[src/rtl/alu_pkg.sv]
// alu_pkg: ALUControl op codes shared with ALU control, EX-stage state encoding
// and the default datapath width.
package alu_pkg;

   localparam int DATA_W = 32;

   localparam logic [5:0] ALU_SLL    = 6'b000000;
   localparam logic [5:0] ALU_BCMP   = 6'b000001;
   localparam logic [5:0] ALU_SRL    = 6'b000010;
   localparam logic [5:0] ALU_MUL    = 6'b011000;
   localparam logic [5:0] ALU_ADD    = 6'b100000;
   localparam logic [5:0] ALU_ADDR_C = 6'b100001;
   localparam logic [5:0] ALU_SUB    = 6'b100010;
   localparam logic [5:0] ALU_AND    = 6'b100100;
   localparam logic [5:0] ALU_OR     = 6'b100101;
   localparam logic [5:0] ALU_XOR    = 6'b100110;
   localparam logic [5:0] ALU_NOR    = 6'b100111;
   localparam logic [5:0] ALU_ADDR_A = 6'b101000;
   localparam logic [5:0] ALU_ADDR_B = 6'b101001;
   localparam logic [5:0] ALU_SLT    = 6'b101010;

   typedef enum logic {
      EX_IDLE    = 1'b0,
      EX_MUL_RUN = 1'b1
   } ex_state_t;

endpackage

[src/rtl/ex_iter_mul.sv]
// ex_iter_mul: iterative shift-add multiplier producing the low DATA_W bits of op_a*op_b.
// Optional early completion when the multiplier runs out of set bits: ALU_MUL_EARLY_TERM_EN.
module ex_iter_mul #(
   parameter int DATA_W  = 32,
   parameter int MUL_CYC = 32
) (
   input  logic              clk,
   input  logic              rst_n,
   input  logic              start,
   input  logic [DATA_W-1:0] op_a,
   input  logic [DATA_W-1:0] op_b,
   output logic              done,
   output logic [DATA_W-1:0] product
);
   import alu_pkg::*;

   localparam int CNT_W = $clog2(MUL_CYC + 1);

   logic              running;
   logic [DATA_W-1:0] acc;
   logic [DATA_W-1:0] mcand;
   logic [DATA_W-1:0] mplier;
   logic [DATA_W-1:0] acc_step;
   logic [CNT_W-1:0]  cnt;
   logic              last_step;

   assign acc_step = acc + (mplier[0] ? mcand : '0);

   // done is combinational on the final step so the top can register acc_step
   // in the same edge that retires the last iteration.
`ifdef ALU_MUL_EARLY_TERM_EN
   assign last_step = (cnt == CNT_W'(1)) || (mplier[DATA_W-1:1] == '0);
`else
   assign last_step = (cnt == CNT_W'(1));
`endif

   assign done    = running & last_step;
   assign product = acc_step;

   always_ff @(posedge clk) begin
      if (!rst_n) begin
         running <= 1'b0;
         acc     <= '0;
         mcand   <= '0;
         mplier  <= '0;
         cnt     <= '0;
      end else if (start) begin
         running <= 1'b1;
         acc     <= '0;
         mcand   <= op_a;
         mplier  <= op_b;
         cnt     <= CNT_W'(MUL_CYC);
      end else if (running) begin
         acc     <= acc_step;
         mcand   <= mcand << 1;
         mplier  <= mplier >> 1;
         cnt     <= cnt - CNT_W'(1);
         if (last_step) begin
            running <= 1'b0;
         end
      end
   end

endmodule

[src/rtl/ex_alu_unit.sv]
// ex_alu_unit: EX-stage execute unit with single-cycle ops and an iterative MUL that stalls.
// Optional MUL early termination is selected with ALU_MUL_EARLY_TERM_EN.
module ex_alu_unit #(
   parameter int DATA_W  = alu_pkg::DATA_W,
   parameter int MUL_CYC = alu_pkg::DATA_W
) (
   input  logic              Clk,
   input  logic              Rst_n,
   input  logic              InValid,
   output logic              InReady,
   input  logic [5:0]        ALUControl,
   input  logic [DATA_W-1:0] A,
   input  logic [DATA_W-1:0] B,
   input  logic [4:0]        Shamt,
   output logic              OutValid,
   output logic [DATA_W-1:0] Result,
   output logic              Zero,
   output logic              Negative,
   output logic              Illegal,
   output logic              Busy,
   output logic              dbg_state
);
   import alu_pkg::*;

   ex_state_t         state_q;
   ex_state_t         state_d;
   logic              accept;
   logic              is_mul;
   logic              dec_illegal;
   logic              mul_start;
   logic              mul_done;
   logic [DATA_W-1:0] alu_res;
   logic [DATA_W-1:0] mul_res;

   logic              out_valid_q;
   logic [DATA_W-1:0] result_q;
   logic              zero_q;
   logic              negative_q;
   logic              illegal_q;

   // Handshake: an op transfers when InValid && InReady at a posedge. InReady is
   // high only in IDLE; InValid is ignored otherwise and nothing is queued.
   assign InReady   = (state_q == EX_IDLE);
   assign Busy      = (state_q == EX_MUL_RUN);
   assign dbg_state = (state_q == EX_MUL_RUN);
   assign accept    = InValid & InReady;
   assign mul_start = accept & is_mul;

   always_comb begin
      alu_res     = '0;
      dec_illegal = 1'b0;
      is_mul      = 1'b0;
      case (ALUControl)
         ALU_ADD, ALU_ADDR_A, ALU_ADDR_B, ALU_ADDR_C: alu_res = A + B;
         ALU_SUB, ALU_BCMP:                           alu_res = A - B;
         ALU_AND:                                     alu_res = A & B;
         ALU_OR:                                      alu_res = A | B;
         ALU_NOR:                                     alu_res = ~(A | B);
         ALU_XOR:                                     alu_res = A ^ B;
         ALU_SLL:                                     alu_res = B << Shamt;
         ALU_SRL:                                     alu_res = B >> Shamt;
         ALU_SLT: alu_res = {{(DATA_W-1){1'b0}}, ($signed(A) < $signed(B))};
         ALU_MUL:                                     is_mul  = 1'b1;
         default:                                     dec_illegal = 1'b1;
      endcase
   end

   ex_iter_mul #(
      .DATA_W  (DATA_W),
      .MUL_CYC (MUL_CYC)
   ) u_mul (
      .clk     (Clk),
      .rst_n   (Rst_n),
      .start   (mul_start),
      .op_a    (A),
      .op_b    (B),
      .done    (mul_done),
      .product (mul_res)
   );

   always_ff @(posedge Clk) begin
      if (!Rst_n) begin
         state_q <= EX_IDLE;
      end else begin
         state_q <= state_d;
      end
   end

   always_comb begin
      state_d = state_q;
      case (state_q)
         EX_IDLE:    if (mul_start) state_d = EX_MUL_RUN;
         EX_MUL_RUN: if (mul_done)  state_d = EX_IDLE;
      endcase
   end

   // Illegal codes decode to a zero result, so Zero follows naturally.
   always_ff @(posedge Clk) begin
      if (!Rst_n) begin
         out_valid_q <= 1'b0;
         result_q    <= '0;
         zero_q      <= 1'b1;
         negative_q  <= 1'b0;
         illegal_q   <= 1'b0;
      end else begin
         out_valid_q <= 1'b0;
         if (accept && !is_mul) begin
            out_valid_q <= 1'b1;
            result_q    <= alu_res;
            zero_q      <= (alu_res == '0);
            negative_q  <= alu_res[DATA_W-1];
            illegal_q   <= dec_illegal;
         end else if (mul_done) begin
            out_valid_q <= 1'b1;
            result_q    <= mul_res;
            zero_q      <= (mul_res == '0);
            negative_q  <= mul_res[DATA_W-1];
            illegal_q   <= 1'b0;
         end
      end
   end

   assign OutValid = out_valid_q;
   assign Result   = result_q;
   assign Zero     = zero_q;
   assign Negative = negative_q;
   assign Illegal  = illegal_q;

endmodule

[config.mk]
export PLATFORM = ihp-sg13g2
export DESIGN_NAME = ex_alu_unit
export DESIGN_NICKNAME = d
export VERILOG_FILES = /design/src/rtl/alu_pkg.sv /design/src/rtl/ex_iter_mul.sv /design/src/rtl/ex_alu_unit.sv
export SDC_FILE = /design/constraint.sdc
export NUM_CORES = 1
export LEC_CHECK = 0
export ABC_AREA = 1
export BUFFER_PORTS_ARGS = -buffer_cell sg13g2_buf_2
export CAP_MARGIN = 20
export CORE_ASPECT_RATIO = 0.5
export CORE_MARGIN = 17
export CORE_UTILIZATION = 50
export DETAILED_ROUTE_END_ITERATION = 7
export GPL_TIMING_DRIVEN = 0
export PLACE_DENSITY = 0.71
export SYNTH_ARGS = -nofsm -noshare
export SYNTH_HDL_FRONTEND = slang
export SYNTH_HIERARCHICAL = 1
export SYNTH_SLANG_ARGS = --single-unit
[constraint.sdc]
create_clock -name Clk -period 6.5 [get_ports Clk]
set_input_delay 0.975 -clock Clk [delete_from_list [all_inputs] [get_ports Clk]]
set_output_delay 0.975 -clock Clk [all_outputs]
set_load 0.03 [all_outputs]
==> impl_metrics.toml <==
[clock_network]
clock-sinks = 139
cts_tree = "done"
clock_path_buffers = 3
cts_buffers = 49
htreeDepth = 5
cts_setup_buffers = 0
clockRootBuffer = "buf_16"
clkSlewWorstSetupHoldPaths_ns = 0.02
cts_hold_buf = 0
cts.repair.resized = 0
clkLatencyLatePin_ns = 0.29

[layout]
final_nets = 2946
fin_util_pct = 61.0
antenna_cells = 0
area_delta_synth_final_pct = 18.8
fillers = 3130
drive_above_1_share_pct = 14.9

[grt]
first_global_vias = 17700
grt_pass1_wl_mm = 127
overflow = 0
antenna_found_initial = 0
grt_use_total_pct = 15.1
grt_max_degree = 17

[route]
drt_iter0_drc = 1620
drc = 0
drt-total-wl_mm = 86.9
vias = 18400
routedWlPerCell_um = 30.2
postRouteAntennaNets = 0
via_per_inst = 6.39
dr.pass1.iters = 6

[pwr]
finalPower_mw = 3.16
p_leak_nw = 1490
power_density_mw_per_mm2 = 95.8
ir_worst_vdd_mv = 4.91

[setup_path]
critPathLaunchType = "input pin"
cp_common_cell = "nor2_1"
cpPeakStageDelay_ns = 0.34
cp_top_family = "simple AND/OR/NAND/NOR gates"
crit_slowest_cell = "nor3_1"
path_max_fanout = 8
cp.arrival_ns = 5.07
cp_data_required_time_ns = 6.67
timing.critical_path.buf_inv = 6
crit_path_end_kind = "register"
worst-setup-path-type = "in2reg"

[timing]
relSlewSlack_pct = 83.8
layout_setup_ws_ns = 1.60
period_minus_slack_ns = 4.90
rsz0062_at_grt = "false"
drv_fanout = 1
skew_ns = 0.00470
hold_viol_final = 0
setup_viol_count_final = 0
worst_pin_slew_ns = 0.406
fin_crit_sh_pct = 75.3
max_freq_ghz = 0.204
final.setup.tns_ns = 0
drv_slew = 0

[job]
maxCapViolCount = 0

[floorplan]
ios = 117
die_area_mm2 = 0.0737
start_util_pct = 51.4
die_h_um = 201
rows = 43
die_w_um = 367
core_area_mm2 = 0.0541
taps = 0

[min_path]
worstHoldPathType = "reg2reg"

[outcome]
outcome = "finished, violations left"
violations = "max-fanout violations"

[synthesis]
ys_seq_area_share_pct = 24.5
synth_top_area_share_pct = 24.5
synth_ff_type = "dfrbpq_1"
ys_ff_latch = 139
synth_area_mm2 = 0.0278
ys_top_cells_by_count = "312 x nand2_1, 306 x a21oi_1, 251 x inv_1, 244 x nor2_1, 193 x o21ai_1"
ys.warnings.count = 4
yosysTopAreaCell = "dfrbpq_1"
synth_cell_types = 40
synth_area_leaders = "dfrbpq_1 25%, a21oi_1 10%, nand2_1 8.2%"
yosysMostFrequentCell = "nand2_1"
synthCells = 2439
avgSynthCellArea_um2 = 11.4

[placed_design]
portBuffers = 110
place_ws_ns = 1.41
dp_hpwl_mm = 73.6
globalplace.congestion = 0.549
## cell usage in the layout, fill, tap and decap left out, types with 8 or more instances in the layout
cell	instances
nand2_1	312
a21oi_1	306
inv_1	262
buf_1	248
nor2_1	244
o21ai_1	193
dfrbpq_1	139
tiehi	139
buf_2	136
nand2_2	127
nand3_1	117
nor3_1	68
nand2b_1	66
a22oi_1	58
buf_16	55
a221oi_1	55
a21o_1	49
nor2b_1	32
mux2_1	32
and2_1	30
nor2_2	29
xnor2_1	29
buf_8	23
inv_2	22
nor4_1	20
nand4_1	17
xor2_1	17
buf_4	9
a21oi_2	8
## worst register-to-register path, delay by kind of cell, from the launching register on
family	cells	stage delay, ns
AO/OA/AOI/OAI	1	0.19
AND/OR/NAND/NOR	35	2.59
buffers and inverters	7	0.82
flip-flops	1	0.22
## cells by family after synthesis
| family | Yosys count | synth area share (%) |
|---|---|---|
| flip-flops | 139 | 24.5 |
| XOR/XNOR | 46 | 2.40 |
| AO/OA/AOI/OAI | 669 | 24.1 |
| other | 2 | 0.0523 |
| buffers and inverters | 462 | 13.2 |
| multiplexers | 32 | 2.09 |
| AND/OR/NAND/NOR | 1089 | 33.6 |
## where the power goes
group          switching, mW  total [mW]  internal [mW]
registers            0.00797        1.19           1.18
logic                  0.321       0.485          0.163
clock network          0.392        1.49           1.10
total                  0.721        3.16           2.44
## sequential cells by signal, indices dropped and copies added (netlist names)
name           cells
Illegal            1
u_mul/cnt          6
u_mul/mplier      32
OutValid           1
u_mul/mcand       32
Result            32
u_mul/acc         32
u_mul/running      1
Busy               1
Zero               1
## final timing paths
kind,startpoint,to,slack [ns],depth (start not counted)
setup / recovery,Shamt[0],Zero$_SDFFE_PN1P_,1.60,40
hold / removal,Result[23]$_SDFFE_PN0P_,Result[23]$_SDFFE_PN0P_,0.30,2
setup reg to reg,u_mul/mplier[0]$_SDFFE_PN0P_,Zero$_SDFFE_PN1P_,2.55,43
hold reg to reg,Result[23]$_SDFFE_PN0P_,Result[23]$_SDFFE_PN0P_,0.30,2
## routing by layer
layer | wire [µm] | track usage (%)
Metal5 | 604 | 0.155
Metal2 | 38400 | 34.5
Metal4 | 7010 | 1.26
Metal3 | 40900 | 25.7
## cell type report
cell class	instances	area [µm²]	area share, %
multi-input cells	1836	17300	52.4
flip-flops and latches	139	6810	20.6
clock buffers	49	2220	6.73
plain buffers	182	2040	6.20
repair buffers	241	1950	5.90
inverters	280	1620	4.92
tie cells	139	1010	3.06
clock inverters	11	59.9	0.181
## stage by stage
| stage | hold slack [ns] | cell area, µm² | instances |
|---|---|---|---|
| finish | 0.303 | 33000 | 2877 |
| floorplan | 0.281 | 28800 | 2576 |
| detailed placement | 0.299 | 30700 | 2817 |
| global placement | 0.293 | 29800 | 2686 |
| global route | 0.320 | 33000 | 2877 |
| CTS | 0.304 | 33000 | 2877 |
Power figures use the tool's default switching activity.
